### config.mk
export PLATFORM = asap7
export DESIGN_NAME = cdma_despreader_flat
export DESIGN_NICKNAME = d
export VERILOG_FILES = /design/src/rtl/cdma_despreader_if.sv /design/src/rtl/cdma_despreader.sv /design/src/flat_wrapper.sv
export SDC_FILE = /design/constraint.sdc
export NUM_CORES = 1
export LEC_CHECK = 0
export BUFFER_PORTS_ARGS = -buffer_cell BUFx4_ASAP7_75t_R
export CAP_MARGIN = 25
export CORE_MARGIN = 1
export CORE_UTILIZATION = 45
export CORNER = BC
export DETAILED_ROUTE_END_ITERATION = 8
export PLACE_DENSITY_LB_ADDON = 0.15
export SYNTH_ARGS = -nofsm -noshare
export SYNTH_HDL_FRONTEND = slang
export SYNTH_SLANG_ARGS = --single-unit
### constraint.sdc
# times in ps, capacitances in fF
create_clock -name clk_i -period 230 [get_ports clk_i]
set_input_delay 23 -clock clk_i [delete_from_list [all_inputs] [get_ports clk_i]]
set_output_delay 23 -clock clk_i [all_outputs]
set_load 0.5 [all_outputs]
### src/rtl/cdma_despreader_if.sv
// Chip-stream and decision bundle between a chip source and the CDMA despreader.
// The despreader connects via the slave modport, the chip source via master.
interface cdma_despreader_if #(
    parameter int unsigned CNT_W = 5
);
    logic             chip_i;
    logic             code_i;
    logic             chip_valid_i;
    logic             sync_i;
    logic             bit_o;
    logic             bit_valid_o;
    logic [CNT_W-1:0] match_o;
    logic             err_o;
    logic             slip_o;
    logic             lock_o;

    modport master (
        output chip_i, code_i, chip_valid_i, sync_i,
        input  bit_o, bit_valid_o, match_o, err_o, slip_o, lock_o
    );

    modport slave (
        input  chip_i, code_i, chip_valid_i, sync_i,
        output bit_o, bit_valid_o, match_o, err_o, slip_o, lock_o
    );
endinterface

### src/rtl/cdma_despreader.sv
// CDMA despreader: correlates received chips against the local Gold code per code
// period and issues a hard bit decision, an ambiguity flag and a lock indicator.
module cdma_despreader #(
    parameter int unsigned CODE_LEN = 31,
    parameter int unsigned CNT_W    = 5,
    parameter int unsigned THRESH   = 24,
    parameter int unsigned LOCK_N   = 3
) (
    input logic              clk_i,
    input logic              rst_i,
    cdma_despreader_if.slave bus
);
    localparam int unsigned      LockW   = $clog2(LOCK_N + 1);
    localparam logic [CNT_W-1:0] LastIdx = CNT_W'(CODE_LEN - 1);
    localparam logic [CNT_W-1:0] HiThr   = CNT_W'(THRESH);
    localparam logic [CNT_W-1:0] LoThr   = CNT_W'(CODE_LEN - THRESH);
    localparam logic [CNT_W-1:0] Half    = CNT_W'(CODE_LEN / 2);
    localparam logic [LockW-1:0] LockMax = LockW'(LOCK_N);

    typedef enum logic [0:0] {StIdle, StAccum} state_e;

    state_e           r_state, w_state_nxt;
    logic [CNT_W-1:0] r_idx, w_idx_nxt;
    logic [CNT_W-1:0] r_acc, w_acc_nxt;
    logic [LockW-1:0] r_lock_cnt, w_lock_cnt_nxt;
    logic             r_bit, w_bit_nxt;
    logic             r_bit_valid, w_bit_valid_nxt;
    logic [CNT_W-1:0] r_match, w_match_nxt;
    logic             r_err, w_err_nxt;
    logic             r_slip, w_slip_nxt;

    logic             w_match_bit;
    logic [CNT_W-1:0] w_total;
    logic [LockW-1:0] w_lock_inc;

    assign w_match_bit = ~(bus.chip_i ^ bus.code_i);
    assign w_total     = r_acc + CNT_W'(w_match_bit);
    assign w_lock_inc  = (r_lock_cnt == LockMax) ? LockMax : r_lock_cnt + LockW'(1);

    always_comb begin
        w_state_nxt     = r_state;
        w_idx_nxt       = r_idx;
        w_acc_nxt       = r_acc;
        w_lock_cnt_nxt  = r_lock_cnt;
        w_bit_nxt       = r_bit;
        w_match_nxt     = r_match;
        w_bit_valid_nxt = 1'b0;
        w_err_nxt       = 1'b0;
        w_slip_nxt      = 1'b0;
        if (bus.chip_valid_i) begin
            unique case (r_state)
                StIdle: begin
                    if (bus.sync_i) begin
                        w_state_nxt = StAccum;
                        w_idx_nxt   = CNT_W'(1);
                        w_acc_nxt   = CNT_W'(w_match_bit);
                    end
                end
                StAccum: begin
                    if (bus.sync_i && (r_idx != '0)) begin
                        // Misaligned sync restarts the period at this chip.
                        w_idx_nxt      = CNT_W'(1);
                        w_acc_nxt      = CNT_W'(w_match_bit);
                        w_slip_nxt     = 1'b1;
                        w_lock_cnt_nxt = '0;
                    end else if (r_idx == LastIdx) begin
                        w_idx_nxt       = '0;
                        w_acc_nxt       = '0;
                        w_bit_valid_nxt = 1'b1;
                        w_match_nxt     = w_total;
                        if (w_total >= HiThr) begin
                            w_bit_nxt      = 1'b0;
                            w_lock_cnt_nxt = w_lock_inc;
                        end else if (w_total <= LoThr) begin
                            w_bit_nxt      = 1'b1;
                            w_lock_cnt_nxt = w_lock_inc;
                        end else begin
                            w_err_nxt      = 1'b1;
                            w_bit_nxt      = ~(w_total > Half);
                            w_lock_cnt_nxt = '0;
                        end
                    end else begin
                        w_idx_nxt = r_idx + CNT_W'(1);
                        w_acc_nxt = w_total;
                    end
                end
                default: w_state_nxt = StIdle;
            endcase
        end
    end

    always_ff @(posedge clk_i) begin
        if (rst_i) begin
            r_state     <= StIdle;
            r_idx       <= '0;
            r_acc       <= '0;
            r_lock_cnt  <= '0;
            r_bit       <= 1'b0;
            r_bit_valid <= 1'b0;
            r_match     <= '0;
            r_err       <= 1'b0;
            r_slip      <= 1'b0;
        end else begin
            r_state     <= w_state_nxt;
            r_idx       <= w_idx_nxt;
            r_acc       <= w_acc_nxt;
            r_lock_cnt  <= w_lock_cnt_nxt;
            r_bit       <= w_bit_nxt;
            r_bit_valid <= w_bit_valid_nxt;
            r_match     <= w_match_nxt;
            r_err       <= w_err_nxt;
            r_slip      <= w_slip_nxt;
        end
    end

    assign bus.bit_o       = r_bit;
    assign bus.bit_valid_o = r_bit_valid;
    assign bus.match_o     = r_match;
    assign bus.err_o       = r_err;
    assign bus.slip_o      = r_slip;
    assign bus.lock_o      = (r_lock_cnt == LockMax);
endmodule

### src/flat_wrapper.sv
// flat-port wrapper written by rule: the top's interface ports become plain ports
module cdma_despreader_flat 
#(
    parameter int unsigned CODE_LEN = 31,
    parameter int unsigned CNT_W    = 5,
    parameter int unsigned THRESH   = 24,
    parameter int unsigned LOCK_N   = 3
)
  (clk_i, rst_i, bus_chip_i, bus_code_i, bus_chip_valid_i, bus_sync_i, bus_bit_o, bus_bit_valid_o, bus_match_o, bus_err_o, bus_slip_o, bus_lock_o);
  cdma_despreader_if #(.CNT_W(CNT_W)) bus_i ();
  input logic clk_i;
  input logic rst_i;
  input wire logic [$bits(bus_i.chip_i)-1:0] bus_chip_i;
  input wire logic [$bits(bus_i.code_i)-1:0] bus_code_i;
  input wire logic [$bits(bus_i.chip_valid_i)-1:0] bus_chip_valid_i;
  input wire logic [$bits(bus_i.sync_i)-1:0] bus_sync_i;
  output wire logic [$bits(bus_i.bit_o)-1:0] bus_bit_o;
  output wire logic [$bits(bus_i.bit_valid_o)-1:0] bus_bit_valid_o;
  output wire logic [$bits(bus_i.match_o)-1:0] bus_match_o;
  output wire logic [$bits(bus_i.err_o)-1:0] bus_err_o;
  output wire logic [$bits(bus_i.slip_o)-1:0] bus_slip_o;
  output wire logic [$bits(bus_i.lock_o)-1:0] bus_lock_o;
  assign bus_i.chip_i = bus_chip_i;
  assign bus_i.code_i = bus_code_i;
  assign bus_i.chip_valid_i = bus_chip_valid_i;
  assign bus_i.sync_i = bus_sync_i;
  assign bus_bit_o = bus_i.bit_o;
  assign bus_bit_valid_o = bus_i.bit_valid_o;
  assign bus_match_o = bus_i.match_o;
  assign bus_err_o = bus_i.err_o;
  assign bus_slip_o = bus_i.slip_o;
  assign bus_lock_o = bus_i.lock_o;
  cdma_despreader #(.CODE_LEN(CODE_LEN), .CNT_W(CNT_W), .THRESH(THRESH), .LOCK_N(LOCK_N)) u_core (.clk_i(clk_i), .rst_i(rst_i), .bus(bus_i));
endmodule
Word level (Yosys, flattened, before mapping)
Cells that the tools add are included.
Storage, ports and cells
  flip-flop bits (word level): 22
  input bits: 6
  output and inout bits: 10
Cells by class
  add/subtract/negate cells: 3
  magnitude comparators: 3
  equal/unequal tests: 3
  muxes and demuxes: 20
  bitwise gates (word level): 7
  reductions and logical operators: 9
Operators by type and width (number)
  5-bit two-way mux: 6
  5-bit case mux with 2 select lines: 2
  2-bit two-way mux: 5
  1-bit two-way mux: 7
  1-bit NOT: 6
  6-bit OR reduction: 1
  5-bit by 1-bit adder with 5-bit output: 1
  5-bit by 1-bit adder with 5-bit output (second input constant): 1
  5-bit == test (second input constant): 1
  5-bit >= comparator (second input constant): 1
  5-bit by 4-bit > comparator with 1-bit output (second input constant): 1
  5-bit by 3-bit <= comparator with 1-bit output (second input constant): 1
  5-bit nonzero test: 1
  4-bit AND reduction: 1
  4-bit OR reduction: 1
  3-bit AND reduction: 1
  3-bit OR reduction: 1
  2-bit by 1-bit adder with 2-bit output (second input constant): 1
  2-bit == test (second input constant): 1
  2-bit inequality test (second input constant): 1
  2-bit AND reduction: 1
  2-bit nonzero test: 1
  1-bit logical AND: 1
  1-bit bitwise XOR: 1

Longest topological paths before layout
Gate-level depths: netlist of the first run.
  depth in word-level cells: 8
  gate-level depth with buffers: 6
  gate-level depth less buffers: 5

Worst setup path before layout of the first run
No wires, ideal clock.
  path type: reg2reg
  start: register u_core.r_acc[0]
  end: register u_core.r_bit, in the netlist u_core.bus.bit_o
  library setup time: 10.2 ps
  arrival time: 168.5 ps
  data required time: 219.8 ps
  setup slack: 51.3 ps
  cell stages (with the launch flop): 7
  path buffers: 1
  cell sequence: DFFHQNx1 -> BUFx6f -> OR3x2 -> OR3x1 -> XNOR2x1 -> OR2x2 -> OA211x2
On the way
  cells in the longest elaborated chain, start to end: 5
  elaborated cells between the ends (all ways): 7
Ends and longest elaborated chain
  start, declared: line cdma_despreader.sv:24  | logic [CNT_W-1:0] r_acc, w_acc_nxt;
  start signal, assigned: line cdma_despreader.sv:106  | r_acc <= w_acc_nxt;
  5-bit by 1-bit adder with 5-bit output *: line cdma_despreader.sv:37  | assign w_total = r_acc + CNT_W'(w_match_bit);
  5-bit by 4-bit > comparator with 1-bit output: line cdma_despreader.sv:79  | w_bit_nxt = ~(w_total > Half);
  1-bit NOT: line cdma_despreader.sv:79
  1-bit two-way mux: line cdma_despreader.sv:74  | end else if (w_total <= LoThr) begin
  1-bit two-way mux *: line cdma_despreader.sv:71  | if (w_total >= HiThr) begin
  end signal, assigned: line cdma_despreader.sv:108  | r_bit <= w_bit_nxt;
  end, declared: line cdma_despreader.sv:26  | logic r_bit, w_bit_nxt;
Mark *: on every way between the ends. The rest lies on a longest branch, timed or not.
A chain may end at the register's enable or synchronous reset.

Worst setup path in the final report of the first run
  start: register u_core.r_idx[0]
  end: register u_core.r_idx[1]
On the way
  cells in the longest elaborated chain, start to end: 4
  elaborated cells between the ends (all ways): 7
Ends and longest elaborated chain
  start, declared: line cdma_despreader.sv:23  | logic [CNT_W-1:0] r_idx, w_idx_nxt;
  start signal, assigned: line cdma_despreader.sv:105  | r_idx <= w_idx_nxt;
  5-bit by 1-bit adder with 5-bit output, or another cell as far along: line cdma_despreader.sv:83  | w_idx_nxt = r_idx + CNT_W'(1);
  5-bit two-way mux or 1-bit logical AND (tied branches): line cdma_despreader.sv:66, cdma_despreader.sv:60
  5-bit two-way mux *: line cdma_despreader.sv:60  | if (bus.sync_i && (r_idx != '0)) begin
  5-bit case mux with 2 select lines *: line cdma_despreader.sv:51  | unique case (r_state)
Marked as above.

==> results of run 1 <==
## logic make-up after synthesis
family,Yosys count
compound gates,34
simple gates,52
buf+inv,27
flops,22
xor+xnor,5
## worst paths after layout
| path | end | depth (start not counted) | slack [ps] | startpoint |
|---|---|---|---|---|
| worst max register to register | u_core.r_idx[1] | 5 | 36 | u_core.r_idx[0] |
| worst max-delay path | u_core.r_idx[1] | 5 | 36 | u_core.r_idx[0] |
| worst min register to register | u_core.bus.match_o[1] | 2 | 49 | u_core.bus.match_o[1] |
| worst min-delay path | u_core.bus.match_o[4] | 2 | 7 | rst_i |
## worst reg2reg max path: cells and delay by family (launching register included)
kind,cells,stage delay (ps)
simple gates,4,119
flops,1,60
compound gates,1,8
## area by class of cell
cell class | instances | area, µm²
clock buffers | 3 | 0.219
fillers | 212 | 16.6
inverters | 23 | 1.02
multi-input cells | 91 | 9.43
flip-flops and latches | 22 | 6.42
well taps | 44 | 1.28
repair buffers | 16 | 1.62
## per-stage QoR
| stage | power, mW | utilization |
|---|---|---|
| floorplan | 0.178 | - |
| global placement | 0.182 | 0.541 |
| detailed placement | 0.182 | 0.541 |
| CTS | 0.238 | 0.547 |
| global route | 0.242 | 0.547 |
| finish | 0.237 | 0.547 |
## flip-flops by register name, summed over array words and instances (netlist names)
name	count
u_core.bus.bit_valid_o	1
u_core.bus.err_o	1
u_core.r_state	1
u_core.r_lock_cnt	2
u_core.bus.match_o	5
u_core.r_acc	5
u_core.r_idx	5
u_core.bus.bit_o	1
u_core.bus.slip_o	1
## layer usage
layer | share of wire | wire length (µm) | vias up
M1 | - | - | 501
M2 | 0.40 | 110 | 633
M3 | 0.49 | 132 | 60
M4 | 0.085 | 23 | 9
M5 | 0.022 | 6 | 0
M6 | 0 | 0 | 0
M7 | 0 | 0 | -
## power groups by stage
| stage | sequential, mW | clock [mW] | combinational [mW] |
|---|---|---|---|
| global placement | 0.153 | 0 | 0.0288 |
| global route | 0.148 | 0.0640 | 0.0303 |
| finish | 0.148 | 0.0607 | 0.0289 |
| floorplan | 0.152 | 0 | 0.0262 |
| CTS | 0.148 | 0.0612 | 0.0290 |
| detailed placement | 0.154 | 0 | 0.0289 |
## cells in the final DEF (no fill, tap or decap), types with 2 or more instances in the layout
cell | Yosys | final
BUFx2 | 2 | 3
AND3x1 | 6 | 6
AOI21x1 | 8 | 8
AND2x2 | 6 | 6
BUFx4 | 0 | 15
OAI21x1 | 5 | 5
DFFHQNx1 | 22 | 22
XOR2x2 | 3 | 3
OA211x2 | 3 | 3
OA21x2 | 5 | 5
INVx1 | 22 | 22
OR3x1 | 11 | 11
OR4x1 | 3 | 3
NOR2x1 | 9 | 9
NAND2x1 | 5 | 5
OR2x2 | 4 | 4
AO21x1 | 11 | 11
AND5x1 | 2 | 2
OR3x2 | 3 | 3
==> out/qor.txt, run 1 <==
grt M3 use: 0.108
CTS resizes: 0
Final Instance Area: 20.0 µm²
row cnt: 22
CTS tree: done
min Tclk post-route: 194 ps
area growth from synthesis to layout: 15.5%
fin. max-slew vios: 0
largest net degree at the start of global routing: 16
# hold bufs at CTS: 0
Tightest Pin Transition: 49.0 ps
die height: 8.20 µm
Max Fanout on Critical Path: 8
register area share after synthesis: 0.371
CTS root buffer: BUFx2
combinational share of power: 0.122
core area: 36.6 µm²
gr busiest metal: M2
clock network fraction of total power: 0.256
Clock Path Buffers: 2
Post-synth ARST share: 0
Peak VDD IR: 3460 µV
I/O Buffers: 15
final WL: 272 µm
placed cells: 196
WP buf/inv: 0
Final Skew: 2.56 ps
Placer Congestion: 0.477
Simple-Gate Fraction of Synth Area: 0.286
Total GRT Usage: 0.0540
setup_tns: 0 ps
CP Launch Type: flip-flop
chip width: 8.20 µm
CP top delay family: simple AND/OR/NAND/NOR gates
Mapped Cells: 140
first-pass GRT wire length: 473 µm
vias in the first global route: 1145
Setup crit end kind: flip-flop
slowest stage delay, CP: 60 ps
antenna viol nets, final: 0
post-DR vias/cell: 6.05
share of layout cells above drive strength 1: 0.303
CTS Sinks: 22
I/O Pins: 16
CTS H-Tree Depth: 1
fmax: 5.15 GHz
Worst slew margin: 0.847
status: completed
net switching power: 0.0622 mW
unrepaired setup endpoints after global routing: false
post-synthesis xor/xnor area fraction: 0.0472
CTS buffer count: 3
Initial Util: 0.473
wire per inst: 1.37 µm
post-route clock period utilization: 0.844
Place WS: 37.6 ps
Seq cells post-synth: 22
grt total ovfl: 0
fin cells: 199
Adder-Cell Fraction of Synth Area: 0
Clock Pin Slew Worst Setup and Hold Paths: 27 ps
Hold Slack: 7.16 ps
Min-Delay Path Class: input port to flip-flop
post-synth top area share: 0.371
Net Sw Frac: 0.262
Syn Std Cell Area: 17.3 µm²
Fin. Hold Viols: 0
initial DRC count: 42
Most used DFF post-synth: DFFHQNx1
Synth top cells by count: 22 x DFFHQNx1, 22 x INVx1, 11 x AO21x1, 11 x OR3x1, 9 x NOR2x1
# Max-Cap Violations: 0
top cells by area, synth: DFFHQNx1 37%, AO21x1 5.6%, INVx1 5.6%
worst path cell trace: AND5x1, NOR2x1, OR3x2, OR3x1, AOI21x1
CP Class: flip-flop to flip-flop
clock latency on the worst-skew pair: 35 ps
smallest setup slack after layout: 35.8 ps
post-synth top area cell: DFFHQNx1
largest family of logic cells by synthesized area: simple AND/OR/NAND/NOR gates
Pre-antenna DRT Iters: 2
via count: 1203
die area: 67.3 µm²
Mapped Nets: 146
DP HPWL: 211 µm
CP max stage cell: DFFHQNx1
PD cells: 11900 nW/µm²
post-synthesis cell type count: 27
M4 usage: 0.0172
ANT cells: 0
Yosys warnings: 1
Leak Pwr: 12.4 nW
compound-gate portion of the synthesized area: 0.211
DRC Markers: 0
Internal Power: 0.175 mW
sequential power share: 0.622
Post-Syn Area per Cell: 0.124 µm²
Worst Path Required: 256 ps
DP Area: 19.8 µm²
Arr. time, crit path: 220 ps
Final nets: 163
Setup-failing EPs final: 0
grt M2 use: 0.121
postcts setup bufs: 0
Power figures use the tool's default switching activity.
==> inputs of run 2 (changes only) <==
Clock period 230 ps to 170 ps, I/O delays scaled along.
==> out/qor.txt, run 2 (synthesis results as in run 1) <==
status: finished, violations left
failing checks: negative setup slack
die area: 67.3 µm² (unchanged)
I/O Buffers: 15 (unchanged)
fin. max-slew vios: 0 (unchanged)
antenna viol nets, final: 0 (unchanged)
Pre-antenna DRT Iters: 3 (+1)
ANT cells: 0 (unchanged)
initial DRC count: 19 (-55%)
Initial Util: 0.473 (unchanged)
die height: 8.20 µm (unchanged)
Reg2Reg Setup Slack: -2 ps (-38 ps)
setup_tns: -4.45 ps (-4.45 ps)
post-DR vias/cell: 5.83 (-3.6%)
Worst Reg-to-Reg Cells: 5 (unchanged)
Setup-failing EPs final: 4 (+4)
Clock Pin Slew Worst Setup and Hold Paths: 29 ps (+2 ps)
Placer Congestion: 0.467 (-2.1%)
CTS root buffer: BUFx2
DR WL M3: 142 µm (+7.6%)
wire per inst: 1.30 µm (-4.8%)
CTS buffer count: 3 (unchanged)
Worst slew margin: 0.882 (+0.0356)
M4 wire len: 19 µm (-17%)
fmax: 5.81 GHz (+13%)
Clock Path Buffers: 2 (unchanged)
CTS tree: done
I/O Pins: 16 (unchanged)
vias in the first global route: 1250 (+9.2%)
Final nets: 185 (+13%)
CTS resizes: 0 (unchanged)
clock latency on the worst-skew pair: 36 ps (about the same)
worst hold stages: 3 (+1)
# Max-Cap Violations: 0 (unchanged)
area growth from synthesis to layout: 29.1%
first-pass GRT wire length: 514 µm (+8.7%)
Reg2Reg Launch Point: u_core.r_idx[1]
Final Power: 0.344 mW (+45%)
smallest setup slack after layout: -1.99 ps (-37.8 ps)
Total GRT Usage: 0.0576 (+0.00356)
post-route clock period utilization: 1.01 (+0.168)
DRC Markers: 0 (unchanged)
Fin. Hold Viols: 0 (unchanged)
CP Class: flip-flop to flip-flop
Final Skew: 2.74 ps (+0.180 ps)
Leak Pwr: 15.2 nW (+22%)
min Tclk post-route: 172 ps (-22.2 ps)
core area: 36.6 µm² (unchanged)
Min-Delay Path Class: input port to flip-flop
chip width: 8.20 µm (unchanged)
HP Start: rst_i
Max Fanout on Critical Path: 6 (-2)
PD cells: 15400 nW/µm² (+30%)
CP Launch Type: flip-flop
DP HPWL: 233 µm (+11%)
share of layout cells above drive strength 1: 0.410 (+0.107)
placed cells: 214 (+9.2%)
CTS Sinks: 22 (unchanged)
Worst Hold Path EP: u_core.bus.match_o[4]
Place WS: -1.24 ps (-38.9 ps)
final WL: 289 µm (+6.3%)
grt total ovfl: 0 (unchanged)
# fillers: 215 (+1.4%)
Tightest Pin Transition: 37.6 ps (-11.4 ps)
unrepaired setup endpoints after global routing: true
FF-to-FF End: u_core.r_idx[1]
most frequent cells in the layout: 22 x DFFHQNx1, 21 x INVx1, 20 x BUFx3, 15 x BUFx4
Setup crit end kind: flip-flop
commonest non-fill, non-tap cell in the layout: DFFHQNx1
Worst Path Required: 198 ps (-58 ps)
Peak VDD IR: 4910 µV (+42%)
row cnt: 22 (unchanged)
CTS H-Tree Depth: 1 (unchanged)
wl on M2: 121 µm (+10%)
Arr. time, crit path: 200 ps (-21 ps)
largest net degree at the start of global routing: 16 (unchanged)
fin cells: 222 (+12%)
via count: 1294 (+7.6%)
Final Util: 0.611 (+0.0642)
-- run 2: through the flow --
stage / hold slack, ps / area, µm²
global placement: 40.3 / 21.7
finish: 11.4 / 22.3
CTS: 10.6 / 22.2
global route: 10.9 / 22.3
detailed placement: 40.3 / 21.7
floorplan: 27.8 / 17.6
-- run 2: repair_timing --
action                                  4_1_cts  5_1_grt
hold buffers                                  1        0
endpoints found under the hold margin         2        0
pin swaps                                     3        2
setup buffers                                 1        2
endpoints found under the setup margin        4        7
gates cloned                                  0        0
-- run 2: worst max path at each step --
stage	from	endpoint	slack (ps)
2_1_floorplan	u_core.r_acc[0]	u_core.bus.bit_o	-8
3_3_place_gp	u_core.r_idx[4]	u_core.r_idx[1]	-1
3_5_place_dp	u_core.r_idx[4]	u_core.r_idx[1]	-1
4_1_cts	u_core.r_idx[3]	u_core.r_idx[1]	-1
5_1_grt	u_core.r_idx[1]	u_core.r_idx[1]	-7
6_report	u_core.r_idx[1]	u_core.r_idx[1]	-2
-- run 2: critical path, stage by stage (launching register included) --
cell and delay [ps]:
DFFHQNx1 52, AND5x2 33, NOR2x2 12, OR3x2 33, OR3x1 24, AOI21x1 8
-- run 2: power by group --
group	switching (mW)	internal (mW)	total (mW)
logic	0.0275	0.0266	0.0541
clock network	0.0639	0.0276	0.0915
registers	0.00205	0.197	0.199
total	0.0934	0.251	0.344
-- run 2: layout make-up --
class	instances	area (µm²)	share of cell area
Clock buffer	3	0.219	0.00979
Clock inverter	1	0.0729	0.00326
Inverter	23	1.04	0.0463
Multi-Input combinational cell	91	9.67	0.433
Sequential cell	22	6.42	0.287
Tap cell	44	1.28	0.0574
Timing Repair Buffer	38	3.65	0.163
-- run 2: layer usage --
metal | track usage | part of all wire | vias to the layer above
M7 | 0 | 0 | -
M6 | 0 | 0 | 0
M5 | 0.0168 | 0.021 | 0
M4 | 0.0154 | 0.066 | 12
M3 | 0.118 | 0.49 | 55
M2 | 0.130 | 0.42 | 681
M1 | - | - | 546
